===== config.mk =====
export PLATFORM = ihp-sg13g2
export DESIGN_NAME = kbd_host_seq
export DESIGN_NICKNAME = d
export VERILOG_FILES = /design/src/rtl/kbd_host_seq.sv
export SDC_FILE = /design/constraint.sdc
export NUM_CORES = 1
export LEC_CHECK = 0
export BUFFER_PORTS_ARGS = -buffer_cell sg13g2_buf_2
export CAP_MARGIN = 20
export CORE_MARGIN = 20
export CORE_UTILIZATION = 33
export CTS_CLUSTER_DIAMETER = 30
export DETAILED_ROUTE_END_ITERATION = 7
export SYNTH_ARGS = -nofsm -noshare
export SYNTH_HDL_FRONTEND = slang
export SYNTH_SLANG_ARGS = --single-unit
export TNS_END_PERCENT = 100

===== constraint.sdc =====
create_clock -name CLK42 -period 2.8 [get_ports CLK42]
set_input_delay 0.56 -clock CLK42 [delete_from_list [all_inputs] [get_ports CLK42]]
set_output_delay 0.56 -clock CLK42 [all_outputs]
set_load 0.01 [all_outputs]

===== src/rtl/kbd_host_seq.sv =====
// PS/2 host-to-keyboard command sequencer: arbitrates reset/LED requests,
// clocks command bytes out on the open-collector lines and decodes the replies.
module kbd_host_seq #(
    parameter int INHIBIT_CYC = 4200,
    parameter int TIMEOUT_CYC = 840000,
    parameter int BAT_CYC     = 21000000,
    parameter int MAX_RETRY   = 3
) (
    input  logic       CLK42,
    input  logic       RST,
    input  logic       KBD_CC,
    input  logic       KBD_DD,
    output logic       KBD_CC_OE,
    output logic       KBD_DD_OE,
    input  logic       REQ_RST,
    input  logic       REQ_LED,
    input  logic [2:0] LED_VAL,
    output logic       RX_HOLD,
    output logic       BUSY,
    output logic       DONE,
    output logic       ERR,
    output logic       BAT_OK
);

    localparam int TMO_MAX = (BAT_CYC > TIMEOUT_CYC) ? BAT_CYC : TIMEOUT_CYC;
    localparam int TW = $clog2(TMO_MAX + 1);
    localparam int IW = $clog2(INHIBIT_CYC + 1);
    localparam int RW = $clog2(MAX_RETRY + 2);

    typedef enum logic [2:0] {
        S_IDLE, S_INHIBIT, S_START, S_TX, S_ACK, S_RX, S_DECODE
    } state_t;

    typedef enum logic [1:0] {B_RST, B_CMD, B_LED} byte_t;

    state_t          state;
    byte_t           stage;
    logic            pend_rst, pend_led;
    logic            bat_phase;
    logic [RW-1:0]   retry_cnt;
    logic [IW-1:0]   inh_cnt;
    logic [TW-1:0]   tmo_cnt;
    logic [3:0]      tx_cnt, rx_cnt;
    logic [7:0]      tx_byte;
    logic [10:0]     rx_sh;

    logic cc_p0, cc_p1, cc_p2, dd_p0, dd_p1;
    logic fall;
    logic tmo_zero, give_up;
    logic retry_ev, fatal_ev;
    logic rx_ok, accept_fa, accept_aa, load_led;
    logic [7:0] rx_byte;
    logic [TW-1:0] tmo_reload;

    function automatic logic odd_par(input logic [7:0] b);
        return ~^b;
    endfunction

    function automatic logic frame_ok(input logic [10:0] f);
        return ~f[0] & f[10] & (^f[9:1]);
    endfunction

    // stage p0/p1: line synchronizers, p2: previous clock for edge detect
    always_ff @(posedge CLK42 or posedge RST) begin
        if (RST) begin
            cc_p0 <= 1'b1;
            cc_p1 <= 1'b1;
            cc_p2 <= 1'b1;
            dd_p0 <= 1'b1;
            dd_p1 <= 1'b1;
        end else begin
            cc_p0 <= KBD_CC;
            cc_p1 <= cc_p0;
            cc_p2 <= cc_p1;
            dd_p0 <= KBD_DD;
            dd_p1 <= dd_p0;
        end
    end

    assign fall       = cc_p2 & ~cc_p1;
    assign tmo_zero   = (tmo_cnt == '0);
    assign give_up    = (retry_cnt >= RW'(MAX_RETRY));
    assign rx_byte    = rx_sh[8:1];
    assign rx_ok      = frame_ok(rx_sh);
    assign accept_fa  = (state == S_DECODE) & rx_ok & (rx_byte == 8'hFA) & ~bat_phase;
    assign accept_aa  = (state == S_DECODE) & rx_ok & (rx_byte == 8'hAA) & bat_phase;
    assign load_led   = accept_fa & (stage == B_CMD);
    assign tmo_reload = bat_phase ? TW'(BAT_CYC - 1) : TW'(TIMEOUT_CYC - 1);

    assign RX_HOLD = (state != S_IDLE);
    assign BUSY    = (state != S_IDLE) | pend_rst | pend_led;

    // Failure classification: retry_ev resends the current byte, fatal_ev abandons.
    always_comb begin
        retry_ev = 1'b0;
        fatal_ev = 1'b0;
        case (state)
            S_START, S_TX: retry_ev = ~fall & tmo_zero;
            S_ACK:         retry_ev = fall ? dd_p1 : tmo_zero;
            S_RX: begin
                if (~fall & tmo_zero) begin
                    if (bat_phase) fatal_ev = 1'b1;
                    else           retry_ev = 1'b1;
                end
            end
            S_DECODE: begin
                if (bat_phase && rx_ok && rx_byte == 8'hFC) fatal_ev = 1'b1;
                else if (!accept_fa && !accept_aa)          retry_ev = 1'b1;
            end
            default: ;
        endcase
    end

    always_ff @(posedge CLK42) begin
        if (state == S_RX && fall)
            rx_sh <= {dd_p1, rx_sh[10:1]};
        if (state == S_IDLE)
            tx_byte <= (pend_rst | REQ_RST) ? 8'hFF : 8'hED;
        else if (load_led)
            tx_byte <= {5'b0, LED_VAL};
    end

    always_ff @(posedge CLK42 or posedge RST) begin
        if (RST) begin
            state     <= S_IDLE;
            stage     <= B_RST;
            KBD_CC_OE <= 1'b0;
            KBD_DD_OE <= 1'b0;
            DONE      <= 1'b0;
            ERR       <= 1'b0;
            BAT_OK    <= 1'b0;
            pend_rst  <= 1'b0;
            pend_led  <= 1'b0;
            bat_phase <= 1'b0;
            retry_cnt <= '0;
            inh_cnt   <= '0;
            tmo_cnt   <= '0;
            tx_cnt    <= '0;
            rx_cnt    <= '0;
        end else begin
            DONE     <= 1'b0;
            ERR      <= 1'b0;
            pend_rst <= pend_rst | REQ_RST;
            pend_led <= pend_led | REQ_LED;
            if (fatal_ev || (retry_ev && give_up)) begin
                state     <= S_IDLE;
                ERR       <= 1'b1;
                KBD_CC_OE <= 1'b0;
                KBD_DD_OE <= 1'b0;
                bat_phase <= 1'b0;
            end else if (retry_ev) begin
                retry_cnt <= retry_cnt + RW'(1);
                state     <= S_INHIBIT;
                KBD_CC_OE <= 1'b1;
                KBD_DD_OE <= 1'b0;
                inh_cnt   <= IW'(INHIBIT_CYC - 1);
                bat_phase <= 1'b0;
            end else begin
                case (state)
                    S_IDLE: begin
                        if (pend_rst || REQ_RST || pend_led || REQ_LED) begin
                            if (pend_rst || REQ_RST) begin
                                pend_rst <= 1'b0;
                                stage    <= B_RST;
                                BAT_OK   <= 1'b0;
                            end else begin
                                pend_led <= 1'b0;
                                stage    <= B_CMD;
                            end
                            retry_cnt <= '0;
                            state     <= S_INHIBIT;
                            KBD_CC_OE <= 1'b1;
                            KBD_DD_OE <= 1'b0;
                            inh_cnt   <= IW'(INHIBIT_CYC - 1);
                            bat_phase <= 1'b0;
                        end
                    end
                    S_INHIBIT: begin
                        if (inh_cnt == '0) begin
                            state     <= S_START;
                            KBD_CC_OE <= 1'b0;
                            KBD_DD_OE <= 1'b1;
                            tmo_cnt   <= TW'(TIMEOUT_CYC - 1);
                        end else begin
                            inh_cnt <= inh_cnt - IW'(1);
                        end
                    end
                    S_START: begin
                        if (fall) begin
                            state     <= S_TX;
                            KBD_DD_OE <= ~tx_byte[0];
                            tx_cnt    <= 4'd1;
                            tmo_cnt   <= tmo_reload;
                        end else begin
                            tmo_cnt <= tmo_cnt - TW'(1);
                        end
                    end
                    S_TX: begin
                        if (fall) begin
                            tmo_cnt <= tmo_reload;
                            tx_cnt  <= tx_cnt + 4'd1;
                            if (tx_cnt == 4'd9) begin
                                KBD_DD_OE <= 1'b0;
                                state     <= S_ACK;
                            end else if (tx_cnt == 4'd8) begin
                                KBD_DD_OE <= ~odd_par(tx_byte);
                            end else begin
                                KBD_DD_OE <= ~tx_byte[tx_cnt[2:0]];
                            end
                        end else begin
                            tmo_cnt <= tmo_cnt - TW'(1);
                        end
                    end
                    S_ACK: begin
                        if (fall) begin
                            state   <= S_RX;
                            rx_cnt  <= 4'd0;
                            tmo_cnt <= tmo_reload;
                        end else begin
                            tmo_cnt <= tmo_cnt - TW'(1);
                        end
                    end
                    S_RX: begin
                        if (fall) begin
                            tmo_cnt <= tmo_reload;
                            rx_cnt  <= rx_cnt + 4'd1;
                            if (rx_cnt == 4'd10)
                                state <= S_DECODE;
                        end else begin
                            tmo_cnt <= tmo_cnt - TW'(1);
                        end
                    end
                    S_DECODE: begin
                        if (accept_fa) begin
                            case (stage)
                                B_CMD: begin
                                    stage     <= B_LED;
                                    retry_cnt <= '0;
                                    state     <= S_INHIBIT;
                                    KBD_CC_OE <= 1'b1;
                                    KBD_DD_OE <= 1'b0;
                                    inh_cnt   <= IW'(INHIBIT_CYC - 1);
                                end
                                B_LED: begin
                                    state <= S_IDLE;
                                    DONE  <= 1'b1;
                                end
                                default: begin
                                    bat_phase <= 1'b1;
                                    state     <= S_RX;
                                    rx_cnt    <= 4'd0;
                                    tmo_cnt   <= TW'(BAT_CYC - 1);
                                end
                            endcase
                        end else if (accept_aa) begin
                            BAT_OK    <= 1'b1;
                            DONE      <= 1'b1;
                            bat_phase <= 1'b0;
                            state     <= S_IDLE;
                        end
                    end
                    default: state <= S_IDLE;
                endcase
            end
        end
    end

endmodule


==> results.json, run 1 <==
{
  "required_time_of_the_critical_path_ps": 2960,
  "critical_path.reg2reg.endpoint": "tmo_cnt[9]",
  "cts-htree-levels": 4,
  "final_hold_vio_count": 0,
  "port_buffers": 15,
  "max_slew.worst_pin.slew_ps": 632,
  "number_of_resized_instances_in_the_post_cts_repair_step": 0,
  "drcViolationCount": 0,
  "synth.ff_latch_count": 84,
  "grt_overflow_total": 0,
  "power_switching_share": 0.292,
  "ctsHoldBuffers": 0,
  "first_global_vias": 4281,
  "nFillCells": 1642,
  "detailroute.via_count": 4288,
  "clk_pin_slew_ps": 30,
  "layout-drive-gt1-share": 0.0693,
  "power.switching_uw": 1410,
  "drtIter0Drc": 235,
  "critical_path_peak_fanout": 8,
  "synth_largest_type_area_fraction": 0.461,
  "fanout_violations": 1,
  "worst_clock_skew_ps": 5.44,
  "crit-reg2reg-launch": "state[0]",
  "violated_checks": "fanout limit",
  "io_pins": 16,
  "power.share.combinational": 0.282,
  "run_status": "complete, but fails checks",
  "min_to": "dd_p1",
  "clk-insertion-delay-late_ps": 300,
  "worst-r2r-setup-slack_ps": 340,
  "die-height_um": 204,
  "cts_root_buffer_type": "sg13g2_buf_8",
  "vias_per_cell": 6.61,
  "design_area_um2": 9930,
  "min_period_ps": 2460,
  "final-setup-viol-count": 0,
  "layout_worst_path_cycle_share": 0.878,
  "syn-cell-area_um2": 8930,
  "cts.sink_count": 84,
  "grt_max_degree": 17,
  "timing_max_transition_violations_final": 0,
  "dr.pass1.iters": 5,
  "synth_area_per_cell_um2": 15.3,
  "initial_core_util": 0.342,
  "syn_inst": 585,
  "fp-row-count": 42,
  "max-vdd-ir-drop_mv": 5.61,
  "post_synth_top_area_cell": "sg13g2_dfrbpq_1",
  "r2r_cells": 9,
  "endpoint_class_of_the_critical_path": "flop",
  "remaining_number_of_nets_flagged_by_the_antenna_check_after_routing": 0,
  "clk_path_buf_depth": 2,
  "antenna_found_initial": 0,
  "fmax_mhz": 407,
  "cts_made_buffers": 17,
  "cts_tree": "built",
  "hold_path_depth": 0,
  "cellInternalPower_uw": 3410,
  "ys_warn_count": 1,
  "mostFrequentLayoutCell": "sg13g2_dfrbpq_1",
  "dieArea_um2": 41800,
  "core_area_um2": 26100,
  "criticalPathCategory": "reg -> reg",
  "synthToLayoutAreaGrowth_pct": 11.2,
  "drt-wirelength-per-cell_um": 24.8,
  "detailed_place.area_um2": 9110,
  "nWellTaps": 0,
  "post_synth_main_area_contributors": "sg13g2_dfrbpq_1 (46%), sg13g2_o21ai_1 (5.8%), sg13g2_nand2_1 (4.1%), sg13g2_a21o_1 (3.7%), sg13g2_nand3_1 (3.7%)",
  "fp.dieW_um": 204,
  "nets": 648,
  "power.density_cell_area_nw_per_um2": 486,
  "antenna_cells": 0,
  "critical_path.startpoint_type": "flop",
  "post-cts-setup-buffers": 0,
  "seq_power_share": 0.457,
  "grt_pass1_wl_um": 26300,
  "hp-start": "dd_p0",
  "synth.yosys.seq_area_share": 0.461,
  "slew_headroom": 0.748,
  "leakage_uw": 1.06,
  "worstHoldPathType": "reg -> reg",
  "dp_hpwl_um": 12300,
  "maxCapViolCount": 0,
  "cp.arrival_ps": 2620,
  "wl_um": 16100,
  "power.clock.fraction": 0.261,
  "aggregate_global_route_resource_usage": 0.0534,
  "rsz0062_at_grt": "false",
  "gp_routability_congestion": 0.478,
  "synth_cell_type_count": 37,
  "commonest_cells_after_routing_fill_and_taps_aside": "sg13g2_dfrbpq_1 (84), sg13g2_inv_1 (58), sg13g2_o21ai_1 (57), sg13g2_nand2_1 (51), sg13g2_nor2_1 (38)",
  "setup-tns-final_ps": 0
}
per-stage QoR:
| step | cells | util | hold slack, ps | setup WS, ps | total power, uW |
|---|---|---|---|---|---|
| 6_report | 649 | 0.381 | 192 | 341 | 4820 |
| 3_3_place_gp | 620 | 0.350 | 186 | 534 | 3530 |
| 4_1_cts | 649 | 0.381 | 192 | 346 | 4840 |
| 3_5_place_dp | 620 | 0.350 | 184 | 356 | 3560 |
| 5_1_grt | 649 | 0.381 | 195 | 157 | 5090 |
| 2_1_floorplan | 601 | - | 184 | 861 | 3260 |
worst max-delay path, cell delays in order, from the launching register on:
cell and delay (ps):
sg13g2_dfrbpq_1 220, sg13g2_nand3b_1 310, sg13g2_nor4_2 300, sg13g2_and4_1 290
sg13g2_nor2_1 130, sg13g2_a221oi_1 530, sg13g2_buf_1 220, sg13g2_buf_1 140
sg13g2_nand3_1 100, sg13g2_a22oi_1 90
flip-flops by register name, indices dropped and copies added, names as in the netlist, 2 cells and up:
register and count:
tx_cnt 4, rx_sh 11, tx_byte 6, stage 2, rx_cnt 4, inh_cnt 13, tmo_cnt 25, state 3
retry_cnt 3
worst max path at each step:
stage	from	to	slack (ps)	depth (start not counted)
final	state[0]	tmo_cnt[9]	340	9
after global routing	state[0]	tmo_cnt[11]	160	9
after CTS	state[0]	tmo_cnt[9]	350	9
after detailed placement	state[0]	tmo_cnt[9]	360	9
after global placement	state[0]	tmo_cnt[1]	530	9
after floorplan	RST	BAT_OK	860	1
layer usage:
| layer | vias up | routed length [um] | global-route usage |
|---|---|---|---|
| Metal4 | 3 | 561 | 0.000739 |
| Metal3 | 107 | 7140 | 0.0849 |
| Metal2 | 1984 | 8340 | 0.133 |
| Metal1 | 2194 | - | - |
| Metal5 | - | 48 | 0 |
power by group through the flow:
stage	clock, uW	sequential (uW)	combinational, uW
finish	1260	2200	1360
global route	1340	2230	1520
CTS	1280	2210	1350
detailed placement	0	2220	1350
global placement	0	2200	1320
floorplan	0	2150	1110
synth_stat cells, drive strengths merged:
cell type	instances
dfrbpq	84
o21ai	57
nand2	52
inv	47
nor2	39
a21oi	37
nand3	36
buf	33
nor3	30
a21o	27
a22oi	20
and2	16
nand2b	15
xnor2	15
mux2	13
nand4	11
or2	10
nor4	9
and3	7
nor2b	7
nand3b	6
a221oi	4
or4	4
or3	3
and4	2
tiehi	1
area by class of cell:
type / count / area (um2) / share of cell area
Tie cell: 17 / 123 / 0.0124
Clock inverter: 12 / 65.3 / 0.00658
Multi-Input combinational cell: 420 / 4190 / 0.423
Clock buffer: 17 / 749 / 0.0755
Sequential cell: 84 / 4120 / 0.415
Inverter: 47 / 258 / 0.0260
Timing Repair Buffer: 52 / 421 / 0.0424
kinds of logic (layout without fill, tap and decap cells):
family          after synthesis  count (layout)  synth area share
compound gates              145             145             0.166
xor+xnor                     15              15            0.0244
mux                          13              13            0.0264
simple gates                247             247             0.253
other cells                   1              17          0.000813
flops                        84              84             0.461
buf+inv                      80             128            0.0681
Power figures use the tool's default switching activity.
==> inputs of run 2 (changes only) <==
--- a/config.mk
+++ b/config.mk
@@ -13,2 +13,3 @@
 export DETAILED_ROUTE_END_ITERATION = 7
+export GPL_TIMING_DRIVEN = 0
 export SYNTH_ARGS = -nofsm -noshare
==> constraint.sdc (replaced) <==
create_clock -name CLK42 -period 2.8 [get_ports CLK42]
set_input_delay 0.28 -clock CLK42 [delete_from_list [all_inputs] [get_ports CLK42]]
set_output_delay 0.28 -clock CLK42 [all_outputs]
set_load 0.01 [all_outputs]
==> results.json, run 2 (synthesis gave the netlist of run 1 again) <==
{
  "dieArea_um2": 41800,
  "worstHoldPathType": "in -> reg",
  "regArea_um2": 4120,
  "cp.arrival_ps": 2700,
  "hold_path_depth": 2,
  "criticalPathCategory": "reg -> reg",
  "final_hold_vio_count": 0,
  "setup-tns-final_ps": 0,
  "max_slew.worst_pin.slew_ps": 413,
  "mostFrequentLayoutCell": "sg13g2_dfrbpq_1",
  "grt_max_degree": 17,
  "commonest_cells_after_routing_fill_and_taps_aside": "sg13g2_dfrbpq_1 (84), sg13g2_inv_1 (58), sg13g2_o21ai_1 (57), sg13g2_nand2_1 (51), sg13g2_buf_1 (48)",
  "initial_core_util": 0.342,
  "slew_headroom": 0.835,
  "dr.pass1.iters": 4,
  "synthToLayoutAreaGrowth_pct": 14.5,
  "dp.cells": 647,
  "clk-insertion-delay-late_ps": 300,
  "timing_max_transition_violations_final": 0,
  "drcViolationCount": 0,
  "post_layout_nonfiller_instances": 676,
  "critical_path.startpoint_type": "flop",
  "cts-htree-levels": 4,
  "clk_pin_slew_ps": 30,
  "worst_clock_skew_ps": 9.32,
  "r2r_cells": 15,
  "grt_pass1_wl_um": 28400,
  "min_period_ps": 2540,
  "antenna_cells": 0,
  "rsz0062_at_grt": "false",
  "cts_tree": "built",
  "design_area_um2": 10200,
  "fp-row-count": 42,
  "required_time_of_the_critical_path_ps": 2950,
  "violated_checks": "fanout limit",
  "number_of_resized_instances_in_the_post_cts_repair_step": 0,
  "layout-drive-gt1-share": 0.0888,
  "leakage_uw": 1.04,
  "cts_made_buffers": 17,
  "largest_registers": "tmo_cnt: 25 flops, inh_cnt: 13 flops, rx_sh: 11 flops",
  "die-height_um": 204,
  "aggregate_global_route_resource_usage": 0.0572,
  "vias_per_cell": 6.54,
  "fp.dieW_um": 204,
  "detailed_place.area_um2": 9400,
  "clk_path_buf_depth": 2,
  "ctsHoldBuffers": 0,
  "maxCapViolCount": 0,
  "gp_routability_congestion": 0.474,
  "power.density_cell_area_nw_per_um2": 487,
  "dp_hpwl_um": 13000,
  "fmax_mhz": 393,
  "wl_um": 17300,
  "whs_ps": 89.4,
  "remaining_number_of_nets_flagged_by_the_antenna_check_after_routing": 0,
  "endpoint_class_of_the_critical_path": "flop",
  "cts.sink_count": 84,
  "antenna_found_initial": 0,
  "fanout_violations": 1,
  "first_global_vias": 4519,
  "largest-register": "tmo_cnt",
  "drt-wirelength-per-cell_um": 25.5,
  "post-cts-setup-buffers": 0,
  "nWellTaps": 0,
  "grt_overflow_total": 0,
  "max-vdd-ir-drop_mv": 4.12,
  "core_area_um2": 26100,
  "nFillCells": 1635,
  "layout_worst_path_cycle_share": 0.909,
  "multi_input_area_um2": 4190,
  "nets": 675,
  "totalPowerFinal_uw": 4980,
  "run_status": "complete, but fails checks",
  "drtIter0Drc": 210,
  "io_pins": 16,
  "final-setup-viol-count": 0,
  "flip_flop_count_of_the_largest_register_after_layout": 25,
  "port_buffers": 15,
  "critical_path_peak_fanout": 8,
  "detailroute.via_count": 4424,
  "cts_root_buffer_type": "sg13g2_buf_8"
}
run 2: metal layers:
layer / wire [um] / vias up / part of all wire / global-route usage
Metal1: - / 2267 / - / -
Metal2: 9000 / 2039 / 0.52 / 0.143
Metal3: 7710 / 116 / 0.45 / 0.0909
Metal4: 524 / 2 / 0.030 / 0.000528
Metal5: 29 / - / 0.0017 / 0
run 2: layout make-up:
class	instances	share of cell area
Multi-Input combinational cell	420	0.411
Sequential cell	84	0.403
Clock buffer	17	0.0733
Timing Repair Buffer	46	0.0355
Buffer	33	0.0343
Inverter	47	0.0252
Tie cell	17	0.0121
Clock inverter	12	0.00639
run 2: worst paths after layout:
path | start | to | slack [ps]
min in group asynchronous | RST | tmo_cnt[3] | 400
max in group asynchronous | RST | inh_cnt[1] | 1930
setup reg to reg | state[1] | tmo_cnt[19] | 260
hold / removal | KBD_CC | cc_p0 | 90
setup / recovery | state[1] | tmo_cnt[19] | 260
hold reg to reg | cc_p0 | cc_p1 | 190
run 2: critical path, cell delays in order (launching register included):
cell and delay (ps):
sg13g2_dfrbpq_1 190, sg13g2_buf_8 80, sg13g2_buf_1 160, sg13g2_nand3b_1 120
sg13g2_buf_4 110, sg13g2_nor4_2 230, sg13g2_a21o_2 200, sg13g2_nand3_1 210
sg13g2_a221oi_1 240, sg13g2_buf_2 150, sg13g2_buf_8 80, sg13g2_buf_2 150
sg13g2_buf_8 110, sg13g2_buf_1 180, sg13g2_nand3_1 110, sg13g2_a22oi_1 110
run 2: report_power, final:
group / internal [uW] / switching, uW
logic: 615 / 917
registers: 2020 / 165
clock network: 867 / 396
total: 3500 / 1480
run 2: per-stage QoR:
step,utilization,worst slack [ps]
6_report,0.392,255
5_1_grt,0.392,80.1
4_1_cts,0.392,210
3_5_place_dp,0.361,228
3_3_place_gp,0.352,589
2_1_floorplan,-,1140
==> inputs of run 3 (changes only) <==
--- a/config.mk
+++ b/config.mk
@@ -11,2 +11,3 @@
 export CORE_UTILIZATION = 33
+export CTS_BUF_LIST = sg13g2_buf_8
 export CTS_CLUSTER_DIAMETER = 30
==> constraint.sdc (replaced) <==
create_clock -name CLK42 -period 2.8 [get_ports CLK42]
set_input_delay 0.14 -clock CLK42 [delete_from_list [all_inputs] [get_ports CLK42]]
set_output_delay 0.14 -clock CLK42 [all_outputs]
set_load 0.01 [all_outputs]
==> results.json, run 3 (synthesis gave the netlist of run 1 again) <==
{
  "critical_path.reg2reg.endpoint": "tmo_cnt[19]",
  "antenna_cells": 0,
  "commonest_cells_after_routing_fill_and_taps_aside": "sg13g2_dfrbpq_1 (84), sg13g2_inv_1 (58), sg13g2_o21ai_1 (57), sg13g2_nand2_1 (51), sg13g2_buf_1 (48)",
  "maxCapViolCount": 0,
  "layout_worst_path_cycle_share": 0.904,
  "grt_max_degree": 17,
  "aggregate_global_route_resource_usage": 0.0564,
  "vias_per_cell": 6.52,
  "nets": 677,
  "dr.pass1.iters": 4,
  "port_buffers": 15,
  "timing_max_transition_violations_final": 0,
  "finish.utilization": 0.380,
  "drt-wirelength-per-cell_um": 25.2,
  "endpoint": "tmo_cnt[19]",
  "nFillCells": 1662,
  "final-setup-viol-count": 0,
  "fp.dieW_um": 204,
  "gp_routability_congestion": 0.474,
  "run_status": "complete, but fails checks",
  "wl_um": 17100,
  "largest-register": "tmo_cnt",
  "metal2Wirelength_um": 8930,
  "post_layout_nonfiller_instances": 678,
  "fp-row-count": 42,
  "multi_input_area_um2": 4190,
  "layout-drive-gt1-share": 0.0885,
  "detailed_place.area_um2": 9400,
  "antenna_found_initial": 0,
  "leakage_uw": 1.05,
  "max-vdd-ir-drop_mv": 3.96,
  "slew_headroom": 0.834,
  "dp.cells": 647,
  "grt_pass1_wl_um": 28200,
  "critical_path_peak_fanout": 8,
  "cts-htree-levels": 4,
  "grt_overflow_total": 0,
  "min_period_ps": 2530,
  "clk_path_buf_depth": 2,
  "cp.arrival_ps": 2620,
  "synthToLayoutAreaGrowth_pct": 11.0,
  "setup-tns-final_ps": 0,
  "start_point_of_the_critical_path": "state[1]",
  "wl_metal3_um": 7610,
  "rsz0062_at_grt": "false",
  "detailroute.via_count": 4420,
  "nWellTaps": 0,
  "initial_core_util": 0.342,
  "cts.sink_count": 84,
  "violated_checks": "fanout limit",
  "mostFrequentLayoutCell": "sg13g2_dfrbpq_1",
  "cts_made_buffers": 17,
  "regArea_um2": 4120,
  "crit-reg2reg-launch": "state[1]",
  "power.density_cell_area_nw_per_um2": 454,
  "final_hold_vio_count": 0,
  "worst_clock_skew_ps": 10.5,
  "dieArea_um2": 41800,
  "clk_pin_slew_ps": 30,
  "drtIter0Drc": 216,
  "design_area_um2": 9900,
  "core_area_um2": 26100,
  "endpoint_class_of_the_critical_path": "flop",
  "first_global_vias": 4515,
  "routed-wl-metal4_um": 572,
  "required_time_of_the_critical_path_ps": 2890,
  "criticalPathCategory": "reg -> reg",
  "dp_hpwl_um": 13000,
  "r2r_cells": 15,
  "largest_registers": "tmo_cnt: 25 flops, inh_cnt: 13 flops, rx_sh: 11 flops",
  "io_pins": 16,
  "worstHoldPathType": "in -> reg",
  "remaining_number_of_nets_flagged_by_the_antenna_check_after_routing": 0,
  "drcViolationCount": 0,
  "fanout_violations": 1,
  "fmax_mhz": 395,
  "worst-r2r-setup-slack_ps": 270,
  "cts_root_buffer_type": "sg13g2_buf_8",
  "flip_flop_count_of_the_largest_register_after_layout": 25,
  "cts_tree": "built",
  "critical_path.startpoint_type": "flop",
  "max_slew.worst_pin.slew_ps": 416,
  "die-height_um": 204,
  "clk-insertion-delay-late_ps": 230
}
-- run 3: cell count changes in the layout (fill, tap and decap cells not counted), sizes merged --
cell / previous run / this run
dlygate4sd3: 0 / 2
-- run 3: worst min-delay path by stage --
stage	start	endpoint	slack [ps]	cells after the start
floorplan	cc_p0	cc_p1	180	0
global placement	dd_p0	dd_p1	180	0
detailed placement	cc_p0	cc_p1	180	0
CTS	KBD_CC	cc_p0	4	2
global route	LED_VAL[0]	tx_byte[0]	60	3
finish	LED_VAL[0]	tx_byte[0]	110	3
-- run 3: per-layer routing --
layer | vias to the layer above | global-route usage | part of all wire
Metal5 | - | 0 | 0
Metal4 | 0 | 0.000423 | 0.033
Metal3 | 120 | 0.0892 | 0.44
Metal2 | 2036 | 0.142 | 0.52
Metal1 | 2264 | - | -
-- run 3: metrics by stage --
step | total power, uW | setup WS [ps] | hold WS [ps]
after floorplan | 3260 | 1140 | 184
after global placement | 3600 | 729 | 184
after detailed placement | 3700 | 228 | 184
after CTS | 4490 | 219 | 3.86
after global routing | 4750 | 47.8 | 64.5
final | 4490 | 270 | 108
-- run 3: worst max-delay path, stage by stage (launching register included) --
cell and delay [ps]:
sg13g2_dfrbpq_1 190, sg13g2_buf_8 80, sg13g2_buf_1 150, sg13g2_nand3b_1 120, sg13g2_buf_4 110, sg13g2_nor4_2 230, sg13g2_a21o_2 200, sg13g2_nand3_1 190
sg13g2_a221oi_1 230, sg13g2_buf_2 140, sg13g2_buf_8 80, sg13g2_buf_2 150, sg13g2_buf_8 110, sg13g2_buf_1 180, sg13g2_nand3_1 110, sg13g2_a22oi_1 110
-- run 3: repair_timing --
item,CTS,global route
endpoints found under the setup margin,0,7
hold buffers,1,1
gates resized for setup,0,1
setup buffers,0,0
endpoints found under the hold margin,1,1
-- run 3: report_power, final --
part | internal [uW] | switching [uW] | total [uW]
clock network | 455 | 322 | 778
registers | 2020 | 165 | 2180
logic | 616 | 913 | 1530
-- run 3: cell type report --
cell class / count / area share
plain buffers: 33 / 0.0354
clock buffers: 17 / 0.0405
clock inverters: 12 / 0.00660
inverters: 47 / 0.0260
multi-input cells: 420 / 0.424
flip-flops and latches: 84 / 0.416
tie cells: 17 / 0.0125
repair buffers: 48 / 0.0399
